===== src/rtl/sha256_pkg.sv =====
// Shared FSM states and digest geometry for the SHA-256 digest unpacker.
// Used by sha_digest_unpacker and its optional hex-ASCII encoder.
package sha256_pkg;

  typedef enum logic [2:0] {
    S_IDLE    = 3'd0,
    S_LOAD    = 3'd1,
    S_ISSUE   = 3'd2,
    S_WAIT_TX = 3'd3,
    S_CLEANUP = 3'd4
  } state_t;

  localparam int DIGEST_WORDS     = 8;
  localparam int BYTES_PER_WORD   = 4;
  localparam int DIGEST_BYTES_RAW = 32;
  localparam int DIGEST_BYTES_HEX = 64;

endpackage


===== src/rtl/hex_nibble_to_ascii.sv =====
// Combinational nibble to lowercase ASCII hex character.
// Only instantiated when the unpacker is built with HEX_ASCII_EN.
module hex_nibble_to_ascii (
  input  logic [3:0] nibble,
  output logic [7:0] ascii
);

  always_comb begin
    ascii = 8'h30;
    unique case (1'b1)
      (nibble < 4'd10): ascii = 8'h30 + {4'h0, nibble};
      default:          ascii = 8'h57 + {4'h0, nibble};
    endcase
  end

endmodule


===== src/rtl/sha_digest_unpacker.sv =====
// Buffers an 8-word SHA-256 digest and streams it MSB-first to uart_tx.
// Define HEX_ASCII_EN to send each byte as two lowercase hex characters.
module sha_digest_unpacker #(
  parameter int DATA_WIDTH    = 32,
  parameter int DIGEST_WORDS  = 8,
  parameter int TIMEOUT_LIMIT = 100000
) (
  input  logic                  clk,
  input  logic                  rst_n,
  input  logic [DATA_WIDTH-1:0] core_word_in,
  input  logic                  core_dv_in,
  output logic [7:0]            tx_byte_out,
  output logic                  tx_dv_out,
  input  logic                  tx_done_in,
  output logic                  busy_out,
  output logic                  done_out,
  output logic                  err_out
);

  import sha256_pkg::*;

  localparam int TW = $clog2(TIMEOUT_LIMIT + 1);
  localparam int WI = $clog2(DIGEST_WORDS);
  localparam int RAW_N = DIGEST_WORDS * BYTES_PER_WORD;

`ifdef HEX_ASCII_EN
  localparam logic [6:0] LAST = 7'(2 * RAW_N - 1);
`else
  localparam logic [6:0] LAST = 7'(RAW_N - 1);
`endif

  state_t state, state_n;

  logic [DATA_WIDTH-1:0] words [DIGEST_WORDS];
  logic [3:0]            word_cnt;
  logic [6:0]            byte_cnt;
  logic [TW-1:0]         timer;

  logic                  store;
  logic                  tmo;
  logic [6:0]            idx_n;
  logic [WI-1:0]         wsel;
  logic [1:0]            bsel;
  logic [DATA_WIDTH-1:0] sel_word;
  logic [7:0]            raw_byte;
  logic [7:0]            byte_n;
  logic                  idx_unused;

  assign store = core_dv_in &&
                 (state == S_IDLE || state == S_LOAD);
  assign tmo   = (timer == TW'(TIMEOUT_LIMIT));

  // Index of the byte about to be issued, picked one cycle early
  // so the byte register is valid together with tx_dv_out.
  assign idx_n = (state == S_LOAD) ? 7'd0 : byte_cnt + 7'd1;

`ifdef HEX_ASCII_EN
  logic [3:0] nibble;

  assign wsel       = idx_n[WI+2:3];
  assign bsel       = idx_n[2:1];
  assign nibble     = idx_n[0] ? raw_byte[3:0] : raw_byte[7:4];
  assign idx_unused = ^idx_n[6:WI+3];

  hex_nibble_to_ascii u_hex (
    .nibble (nibble),
    .ascii  (byte_n)
  );
`else
  assign wsel       = idx_n[WI+1:2];
  assign bsel       = idx_n[1:0];
  assign byte_n     = raw_byte;
  assign idx_unused = ^idx_n[6:WI+2];
`endif

  assign sel_word = words[wsel];
  assign raw_byte = sel_word[(DATA_WIDTH-1) - 8*int'(bsel) -: 8];

  always_comb begin
    state_n = state;
    unique case (state)
      S_IDLE: begin
        if (core_dv_in) state_n = S_LOAD;
      end
      S_LOAD: begin
        if (core_dv_in && word_cnt == 4'(DIGEST_WORDS - 1))
          state_n = S_ISSUE;
      end
      S_ISSUE: begin
        state_n = S_WAIT_TX;
      end
      S_WAIT_TX: begin
        if (tx_done_in)
          state_n = (byte_cnt == LAST) ? S_CLEANUP : S_ISSUE;
        else if (tmo)
          state_n = S_IDLE;
      end
      S_CLEANUP: begin
        state_n = S_IDLE;
      end
      default: state_n = S_IDLE;
    endcase
  end

  always_ff @(posedge clk or negedge rst_n) begin
    if (!rst_n) begin
      state       <= S_IDLE;
      word_cnt    <= '0;
      byte_cnt    <= '0;
      timer       <= '0;
      tx_byte_out <= '0;
      for (int i = 0; i < DIGEST_WORDS; i++)
        words[i] <= '0;
    end else begin
      state <= state_n;
      if (store) begin
        words[word_cnt[WI-1:0]] <= core_word_in;
        word_cnt <= word_cnt + 4'd1;
      end
      if (state == S_LOAD && state_n == S_ISSUE)
        byte_cnt <= '0;
      if (state == S_ISSUE)
        timer <= '0;
      if (state == S_WAIT_TX) begin
        if (tx_done_in) byte_cnt <= byte_cnt + 7'd1;
        else            timer    <= timer + TW'(1);
      end
      if (state_n == S_ISSUE)
        tx_byte_out <= byte_n;
      // Clearing last keeps a timed-out timer from stepping past the limit.
      if (state_n == S_IDLE) begin
        word_cnt <= '0;
        byte_cnt <= '0;
        timer    <= '0;
      end
    end
  end

  assign tx_dv_out = (state == S_ISSUE);
  assign busy_out  = (state != S_IDLE);
  assign done_out  = (state == S_CLEANUP);
  assign err_out   = (state == S_WAIT_TX) && !tx_done_in && tmo;

endmodule


===== config.mk =====
export PLATFORM = asap7
export DESIGN_NAME = sha_digest_unpacker
export DESIGN_NICKNAME = d
export VERILOG_FILES = /design/src/rtl/sha256_pkg.sv /design/src/rtl/hex_nibble_to_ascii.sv /design/src/rtl/sha_digest_unpacker.sv
export SDC_FILE = /design/constraint.sdc
export NUM_CORES = 1
export LEC_CHECK = 0
export BUFFER_PORTS_ARGS = -buffer_cell BUFx2_ASAP7_75t_R
export CAP_MARGIN = 40
export CORE_ASPECT_RATIO = 1.4
export CORE_MARGIN = 1
export CORE_UTILIZATION = 45
export CORNER = TC
export DETAILED_ROUTE_END_ITERATION = 10
export MAX_ROUTING_LAYER = M5
export PLACE_DENSITY_LB_ADDON = 0.3
export SYNTH_ARGS = -nofsm -noshare
export SYNTH_HDL_FRONTEND = slang
export SYNTH_HIERARCHICAL = 1
export SYNTH_MINIMUM_KEEP_SIZE = 0
export SYNTH_SLANG_ARGS = --single-unit

===== constraint.sdc =====
# times in ps, capacitances in fF
create_clock -name clk -period 620 [get_ports clk]
set_input_delay 62 -clock clk [delete_from_list [all_inputs] [get_ports clk]]
set_output_delay 62 -clock clk [all_outputs]
set_load 0.5 [all_outputs]

-- Word-level counts from Yosys, hierarchy flattened
Cells that the tools add are included.
- word-level logic and storage cells: 66
- output and inout bits: 12
- bits of input ports: 36
- bits in registers: 295
- reduce and logical (&&, ||, !) cells: 12
- equal/unequal tests: 8
- bitwise logic cells: 2
- $add $sub $neg: 4
- order comparisons: 3
- shifts and indexed selects: 1
- multiplexer cells: 23
- operator list (cell ; count):
    $bwmux 256 ; 1
    $bmux 32 s3 ; 1
    $demux 32 s3 ; 1
    $mux 32 ; 3
    $mux 17 ; 4
    $shiftx 39x6->8 ; 1
    $mux 7 ; 4
    $add 17x1->17 const B ; 1
    $eq 17x17->1 const B ; 1
    $mux 3 ; 5
    $pmux 3 s4 ; 1
    $eq 3x2->1 const B ; 3
    $ge 4x4->1 const B ; 2
    $mux 4 ; 2
    $not 3->4 ; 2
    $add 7x1->7 const B ; 1
    $eq 7x5->1 const B ; 1
    $logic_and 1x1->1 ; 6
    $logic_not 3->1 ; 2
    $sub 5x5->6 const A ; 1
    $mux 5 ; 1
    $add 4x1->4 const B ; 1
    $eq 4x3->1 const B ; 1
    $lt 4x1->1 const B ; 1
    other kinds (6) ; 6

-- Depth between registers and ports, before layout
Gate-level depths: netlist (run 1).
- depth after elaboration: 10
- gate-level depth with buffers: 11

-- Worst setup path after synthesis (run 1)
Ideal clock, no wire load.
- kind: register to register
- from: reg byte_cnt[1]
- to: reg tx_byte_out[1]
- setup slack: 242.8 ps
- library setup time: 28.3 ps
- arrival: 348.8 ps
- clock period less this slack: 377.2 ps
- cell stages (with the launch flop): 10
- buffers on the path: 2
- cell sequence: DFFASRHQNx1 -> BUFx6f -> OR4x1 -> OR4x1 -> AND2x2 -> AO221x1 -> BUFx6f -> OA211x2 -> OA211x2 -> AOI221x1
- RTL lines (item ; RTL line ; text):
    start: declaration ; sha_digest_unpacker.sv:36 ; logic [6:0] byte_cnt;
    start signal: assignment ; sha_digest_unpacker.sv:125 ; if (tx_done_in) byte_cnt <= byte_cnt + 7'd1;
    $eq 7x5->1 ; sha_digest_unpacker.sv:94 ; state_n = (byte_cnt == LAST) ? S_CLEANUP : S_ISSUE;
    $mux 3 ; sha_digest_unpacker.sv:94 ;
    $mux 3 ; sha_digest_unpacker.sv:93 ; if (tx_done_in)
    $pmux 3 s4 ; sha_digest_unpacker.sv:81 ; unique case (state)
    named net state_n[1] ; sha_digest_unpacker.sv:32 ; state_t state, state_n;
    $eq 3x2->1 ; sha_digest_unpacker.sv:128 ; if (state_n == S_ISSUE)
    end signal: assignment ; sha_digest_unpacker.sv:129 ; tx_byte_out <= byte_n;
    end: declaration ; sha_digest_unpacker.sv:12 ; output logic [7:0] tx_byte_out,
The timed path passes the listed nets, and every way through them passes these cells. The select of a mux whose other input is x is not followed.
A chain may end at the register's enable or synchronous reset.

-- Final worst setup path (run 1)
- from: reg byte_cnt[0]
- to: reg tx_byte_out[3]
- word-level cells in the longest chain between the ends: 7
- ends and longest elaborated chain (item ; RTL line ; text):
    $add 7x1->7 ; n/a ;
    $mux 5 ; sha_digest_unpacker.sv:55 ; assign idx_n = (state == S_LOAD) ? 7'd0 : byte_cnt + 7'd1;
    $not 3->4 (not written as such) ; sha_digest_unpacker.sv:76 ; assign sel_word = words[wsel];
    $bmux 32 s3 ; sha_digest_unpacker.sv:76 ;
    $mux 32 (not written as such) (2 in a row) ; sha_digest_unpacker.sv:76 ;
    $shiftx 39x6->8 ; sha_digest_unpacker.sv:77 ; assign raw_byte = sel_word[(DATA_WIDTH-1) - 8*int'(bsel) -: 8];
Several ways; a longest one is shown, not always the timed one. The select of a mux whose other input is x is not followed.

==> results of run 1 <==
## worst max-delay path, stage by stage, from the launching register on
cell and delay, ps:
DFFASRHQNx1 96, OR4x1 62, XNOR2x2 70, NAND2x2 101, OA222x2 60, AOI211x1 13, OR4x1 39, OA211x2 36
## final cells by class
cell class | count | area share
clock buffers | 24 | 0.02424
tie cells | 295 | 0.05194
well taps | 194 | 0.02277
multi-input cells | 1048 | 0.4056
inverters | 46 | 0.008100
clock inverters | 5 | 0.001937
repair buffers | 82 | 0.03527
flip-flops and latches | 295 | 0.4502
## synth_stat cells (16+ instances only)
cell,number,area share
DFFASRHQNx1,295,0.50
INVx1,46,0.0090
OA222x2,27,0.021
AND3x1,97,0.038
AO21x1,368,0.14
BUFx2,116,0.038
OA211x2,27,0.014
NAND2x1,18,0.0070
OR2x2,16,0.0063
OA21x2,71,0.032
OR4x1,17,0.0077
AND2x2,24,0.0094
OR3x1,24,0.0094
NOR2x1,274,0.11
## timing repair
item	4_1_cts	5_1_grt
setup buffers	0	0
hold buffers	2	1
endpoints found under the hold margin	21	19
## power by group through the flow
stage          Clock, mW  Combinational (mW)  Sequential (mW)
2_1_floorplan          0               0.899             1.07
3_3_place_gp           0                1.01             1.10
3_5_place_dp           0                1.03             1.10
4_1_cts            0.408                1.04             1.09
5_1_grt            0.424                1.09             1.11
6_report           0.406                1.05             1.09
## layer usage
| metal | vias up | wire length, um | track usage |
|---|---|---|---|
| M7 | - | 0 | - |
| M4 | 73 | 517 | 0.01722 |
| M6 | 0 | 0 | - |
| M3 | 1083 | 2967 | 0.2508 |
| M2 | 9020 | 1856 | 0.2457 |
| M5 | 0 | 88 | 0.01464 |
| M1 | 5545 | - | - |
## registers in the layout (all words and copies together) (netlist names)
name,cells
state,3
words,256
word_cnt,4
timer,17
tx_byte_out,8
byte_cnt,7
## per-stage QoR
stage	utilization	hold WS [ps]
final	0.5047	5.012
after global routing	0.5047	1.706
after CTS	0.5037	0.2454
after detailed placement	0.4902	70.50
after global placement	0.4866	73.03
after floorplan	-	40.84
## path summary, 6_finish.rpt
kind                                  start             end  slack [ps]  depth (start not counted)
setup / recovery                byte_cnt[0]  tx_byte_out[3]         111                          7
hold / removal             core_word_in[22]       words[86]           5                          2
setup reg to reg                byte_cnt[0]  tx_byte_out[3]         111                          7
hold reg to reg              tx_byte_out[1]  tx_byte_out[1]          72                          1
max in group asynchronous             rst_n       words[92]         449                          4
min in group asynchronous             rst_n       words[65]           6                          3
## kinds of logic after synthesis
family	count (synthesis)	synth area share
DFF	295	0.4994
xor gates and xnor gates	5	0.003581
and+or+nand+nor	481	0.1908
other	1	0.0001953
buffers and inverters	169	0.05052
AOI/OAI and AO/OA	562	0.2556
==> impl_table.tex, run 1 <==
\begin{tabular}{lr}
\hline
Metric & Value \\
\hline
\multicolumn{2}{l}{\textbf{Run status}} \\
Status & finished with violations \\
Violated checks & slew limit \\
\multicolumn{2}{l}{\textbf{Routing}} \\
Average detailed-routed wire length per instance & 2.730 um \\
Via density & 7.904 \\
Count of TritonRoute iterations in the first routing pass & 4 \\
Total detailed-routing wirelength & 5.430 mm \\
Antenna violation net count after detailed routing & 0 \\
Initial DRC Count & 460 \\
Post-route DRC & 0 \\
Detailed-route via count & 15720 \\
\multicolumn{2}{l}{\textbf{Synth}} \\
Share of synthesized registers carrying an async set or reset & 1.000 \\
Average cell area after synthesis & 0.1480 um2 \\
Count of yosys warnings during synthesis & 32 \\
Number of synthesized register bits & 295 \\
Synthesized area & 223.9 um2 \\
Register area share after synthesis & 0.4994 \\
Dominant synthesized flop cell & DFFASRHQNx1 \\
Number of library cell types mapped by synthesis & 36 \\
Post-synthesis instance total & 1513 \\
\multicolumn{2}{l}{\textbf{Placed design}} \\
Placed Cells & 1956 \\
Count of buffers from port buffering & 47 \\
Gpl congestion & 0.6346 \\
Total cell area at the placement stage & 241.3 um2 \\
Total half-perimeter wirelength after legalization and detailed placement & 3.486 mm \\
Post-Place Worst Slack & 133.8 ps \\
\multicolumn{2}{l}{\textbf{CTS}} \\
Clock latency at the later pin of the worst-skew pair & 89 ps \\
Root buffer cell & BUFx8 \\
Clock buffer count from CTS & 17 \\
Sinks on Clock Net & 295 \\
Maximum level of the CTS H-tree & 1 \\
TritonCTS clock tree & built \\
Clock-pin slew reported for the worst setup and hold paths after clock tree synthesis & 18 ps \\
Maximum buffer depth of the clock tree & 3 \\
Total of cells resized after clock tree synthesis & 0 \\
\multicolumn{2}{l}{\textbf{Power}} \\
Post-layout power & 2.544 mW \\
Worst supply voltage drop on vdd & 0.003690 V \\
Clock power share & 0.160 \\
Power Dens Cells & 10240 nW/um2 \\
Internal power & 1.650 mW \\
Switching part of the total & 0.3514 \\
Leakage power figure & 169.4 nW \\
Power dissipated by switching net loads & 0.8942 mW \\
Share of total power in combinational logic & 0.411 \\
Proportion of power drawn by flip-flops and latches & 0.429 \\
\multicolumn{2}{l}{\textbf{Critical path}} \\
Required time of the critical path & 697 ps \\
Critical path data arrival time & 586 ps \\
Kind of critical path & flip-flop to flip-flop \\
Startpoint class of the critical path & flip-flop \\
Highest fanout seen on the critical path & 43 \\
Type of element capturing the critical path & flip-flop \\
\multicolumn{2}{l}{\textbf{Floorplan}} \\
I/O pin count & 48 \\
Starting density of the core & 0.4550 \\
Standard-cell row count & 97 \\
Total core area & 492.2 um2 \\
Die area & 592.1 um2 \\
Horiz. Die Dim & 20.85 um \\
Die Y & 28.39 um \\
\multicolumn{2}{l}{\textbf{Layout}} \\
Synthesis-to-layout area growth & 10.93\% \\
Seq. cell area & 111.8 um2 \\
Area used by multi-input combinational logic & 100.7 um2 \\
Leading cell types in the layout, fill and taps excluded & AO21x1 (368), DFFASRHQNx1 (295), TIEHIx1 (295) \\
Summed area of non-filler cells in the final layout & 248.4 um2 \\
Number of fillers in the final layout & 2469 \\
Post-layout instance count excluding filler cells & 1989 \\
Most common cell after layout, fill and taps aside & AO21x1 \\
Share of cells above drive strength 1 & 0.1616 \\
Layout Nets & 1821 \\
Diodes inserted & 0 \\
\multicolumn{2}{l}{\textbf{Timing}} \\
Worst-case headroom to the max-slew limit & -0.09770 \\
Final Cycle Share & 0.8207 \\
Max Clock Skew & 10.12 ps \\
RSZ-0062 raised after global routing & false \\
\# setup viols final & 0 \\
Post-Route Setup TNS & 0 ps \\
Max Fclk & 1.965 GHz \\
Period minus WS final & 508.9 ps \\
Final-report max-slew violation count & 59 \\
Worst slew pin tran & 351.3 ps \\
Final hold violations & 0 \\
Post-route setup slack & 111.1 ps \\
\multicolumn{2}{l}{\textbf{Min path}} \\
HP Class & input pin to flip-flop \\
\multicolumn{2}{l}{\textbf{Run}} \\
Count of maximum capacitance violations & 0 \\
\multicolumn{2}{l}{\textbf{Global route}} \\
Maximum number of pins on one net before global-route repair & 119 \\
Wire length of the first global-routing pass & 8.209 mm \\
Total Routing Usage GR & 0.1428 \\
Grt ovf & 0 \\
Vias in the first global route & 13990 \\
\hline
\end{tabular}
Power figures use the tool's default switching activity.
==> run 2, diff against run 1 <==
clock period = 420 ps   (was 620 ps; I/O delays follow)
==> run 2 against run 1 <==
Effect of this change: the run now ends clean; worst hold slack got worse by 1.3 ps; final cell count rose by 3.6%; combinational power rose by 51%; global-route usage rose by 0.11 points; utilization rose by 1.1 points; count of clock-buffer cells in the layout fell by 1; first-iteration DRC count rose by 17%; clock power rose by 51%; critical path depth rose by 1; sequential share of layout area fell by 0.94 points; maximum frequency rose by 24%; routed wire length rose by 0.17%; critical path type unchanged; critical endpoint is now tx_byte_out[4].
==> impl_table.tex, run 2 (same netlist as run 1, synthesis figures left out) <==
\begin{tabular}{lr}
\hline
Metric & Value \\
\hline
\multicolumn{2}{l}{\textbf{Routing}} \\
Total detailed-routing wirelength & 5.439 mm (+0.17\%) \\
Antenna violation net count after detailed routing & 0 (unchanged) \\
Detailed-route via count & 16040 (+2.0\%) \\
Top routing layer used & M5 \\
Average detailed-routed wire length per instance & 2.639 um (-3.3\%) \\
Post-route DRC & 0 (unchanged) \\
Count of TritonRoute iterations in the first routing pass & 4 (unchanged) \\
Post-route M2 wirelength & 1.869 mm (+0.70\%) \\
M4 wire len & 576 um (+11\%) \\
Initial DRC Count & 537 (+17\%) \\
Via density & 7.784 (-1.5\%) \\
DR WL M3 & 2.909 mm (-2.0\%) \\
\multicolumn{2}{l}{\textbf{Floorplan}} \\
Die Y & 28.39 um (unchanged) \\
I/O pin count & 48 (unchanged) \\
Die area & 592.1 um2 (unchanged) \\
Standard-cell row count & 97 (unchanged) \\
Horiz. Die Dim & 20.85 um (unchanged) \\
Total core area & 492.2 um2 (unchanged) \\
Starting density of the core & 0.4550 (unchanged) \\
\multicolumn{2}{l}{\textbf{Layout}} \\
Register with the highest flop count & words \\
Diodes inserted & 0 (unchanged) \\
Synthesis-to-layout area growth & 13.30\% \\
Post-layout instance count excluding filler cells & 2061 (+3.6\%) \\
Layout Nets & 1893 (+4.0\%) \\
Number of fillers in the final layout & 2488 (+0.77\%) \\
Largest registers & words (256), timer (17), tx\_byte\_out (8) \\
Most common cell after layout, fill and taps aside & AO21x1 \\
Leading cell types in the layout, fill and taps excluded & AO21x1 (368), DFFASRHQNx1 (295), TIEHIx1 (295) \\
Share of cells above drive strength 1 & 0.1939 (+0.03233) \\
Max reg flops & 256 (unchanged) \\
\multicolumn{2}{l}{\textbf{Timing}} \\
Final-report max-slew violation count & 0 (-100\%) \\
Max Fclk & 2.434 GHz (+24\%) \\
Final hold violations & 0 (unchanged) \\
Worst-case headroom to the max-slew limit & 0.3325 (+0.4302) \\
\# setup viols final & 0 (unchanged) \\
Worst slew pin tran & 213.6 ps (-137.7 ps) \\
Period minus WS final & 410.9 ps (-97.96 ps) \\
Max Clock Skew & 9.716 ps (-0.4063 ps) \\
Final Cycle Share & 0.9783 (+0.1576) \\
RSZ-0062 raised after global routing & false \\
Post-Route Setup TNS & 0 ps (unchanged) \\
\multicolumn{2}{l}{\textbf{CTS}} \\
Maximum level of the CTS H-tree & 1 (unchanged) \\
Sinks on Clock Net & 295 (unchanged) \\
TritonCTS clock tree & built \\
Clock latency at the later pin of the worst-skew pair & 88 ps (about the same) \\
Clock-pin slew reported for the worst setup and hold paths after clock tree synthesis & 18 ps (about the same) \\
Clock buffer count from CTS & 17 (unchanged) \\
Root buffer cell & BUFx8 \\
Total of cells resized after clock tree synthesis & 0 (unchanged) \\
Maximum buffer depth of the clock tree & 3 (unchanged) \\
\multicolumn{2}{l}{\textbf{Global route}} \\
Vias in the first global route & 14500 (+3.7\%) \\
Total Routing Usage GR & 0.1438 (+0.001080) \\
Grt ovf & 0 (unchanged) \\
Maximum number of pins on one net before global-route repair & 83 (-30\%) \\
Wire length of the first global-routing pass & 8.309 mm (+1.2\%) \\
\multicolumn{2}{l}{\textbf{Power}} \\
Worst supply voltage drop on vdd & 0.004154 V (+13\%) \\
Power Dens Cells & 15030 nW/um2 (+47\%) \\
Post-layout power & 3.813 mW (+50\%) \\
Leakage power figure & 177.1 nW (+4.5\%) \\
\multicolumn{2}{l}{\textbf{Placed design}} \\
Total half-perimeter wirelength after legalization and detailed placement & 3.509 mm (+0.64\%) \\
Placed Cells & 1988 (+1.6\%) \\
Gpl congestion & 0.6877 (+8.4\%) \\
Count of buffers from port buffering & 47 (unchanged) \\
\multicolumn{2}{l}{\textbf{Critical path}} \\
Critical Path, Cell by Cell & OR4x1, XNOR2x2, OA21x2, BUFx3, OA222x2, AOI211x1, OR4x1, OA211x2 \\
Worst reg2reg setup slack & 9 ps (-102 ps) \\
Standard cell with the maximum stage delay on the critical path & DFFASRHQNx1 \\
Startpoint class of the critical path & flip-flop \\
Required time of the critical path & 499 ps (-197 ps) \\
Worst Reg-to-Reg Cells & 8 (+1) \\
Destination of the worst register-to-register timing path & tx\_byte\_out[4] \\
Type of element capturing the critical path & flip-flop \\
RR Startpoint & byte\_cnt[2] \\
Critical path data arrival time & 490 ps (-95 ps) \\
Most common cell type on the critical path & OR4x1 \\
Crit path from & byte\_cnt[2] \\
Kind of critical path & flip-flop to flip-flop \\
Highest fanout seen on the critical path & 19 (-56\%) \\
Delay contributed by the slowest stage of the critical path & 86 ps (-16 ps) \\
\multicolumn{2}{l}{\textbf{Min path}} \\
HP Class & input pin to flip-flop \\
Endpoint of the worst hold-timing path & words[78] \\
Worst hold stages & 3 (+1) \\
HP Start & core\_word\_in[14] \\
\multicolumn{2}{l}{\textbf{Run}} \\
Count of maximum capacitance violations & 0 (unchanged) \\
\multicolumn{2}{l}{\textbf{Run status}} \\
Status & completed \\
\hline
\end{tabular}
## run 2: changes by cell type in the layout (fill, tap and decap cells not counted), sizes merged
cell | before | now
BUF | 106 | 177
INV | 51 | 52
## run 2: layout make-up
cell class                      instances  area (um2)  share of cell area
Sequential cell                       295       111.8              0.4408
Multi-Input combinational cell       1048       100.7              0.3971
Timing Repair Buffer                  154       13.79             0.05436
Tie cell                              295       12.90             0.05086
Clock buffer                           23       6.124             0.02414
Tap cell                              194       5.657             0.02230
Inverter                               46       2.012            0.007930
Clock inverter                          6      0.6561            0.002586
## run 2: worst max path at each step
| stage | depth (start not counted) | end | slack (ps) |
|---|---|---|---|
| 6_report | 8 | tx_byte_out[4] | 9 |
| 5_1_grt | 8 | tx_byte_out[4] | 2 |
| 4_1_cts | 8 | tx_byte_out[4] | 7 |
| 3_5_place_dp | 8 | tx_byte_out[4] | 11 |
| 3_3_place_gp | 8 | tx_byte_out[4] | 15 |
| 2_1_floorplan | 9 | tx_byte_out[1] | 43 |
## run 2: worst max-delay path: cells and delay by family, from the launching register on
kind	cells	cell delay (ps)
AOI/OAI and AO/OA	4	127
and+or+nand+nor	2	100
DFF	1	86
xor gates and xnor gates	1	46
buffers and inverters	1	38
## run 2: where the power goes
group	internal, mW	switching, mW	leakage [nW]
clock network	0.315	0.300	10.3
registers	1.34	0.268	53.8
logic	0.825	0.767	113
total	2.48	1.33	177
## run 2: what timing repair did
action | CTS | global route
hold buffers | 38 | 4
endpoints found under the setup margin | 0 | 13
endpoints found under the hold margin | 364 | 8
setup buffers | 0 | 2
## run 2: stage by stage
stage                     utilization  worst slack [ps]  cell area, um2  hold slack, ps
after floorplan                     -             42.85           236.8           20.84
after global placement         0.4952             15.36           243.7           68.17
after detailed placement       0.4952             10.77           243.7           68.27
after CTS                      0.5146             6.521           253.3          0.1981
after global routing           0.5155             1.857           253.7          0.7779
final                          0.5155             9.106           253.7           3.727
## run 2: layer usage
| layer | GRT usage | vias to the layer above |
|---|---|---|
| M1 | - | 5689 |
| M2 | 0.2542 | 9184 |
| M3 | 0.2482 | 1097 |
| M4 | 0.01728 | 73 |
| M5 | 0.01382 | 0 |
| M6 | - | 0 |
| M7 | - | - |
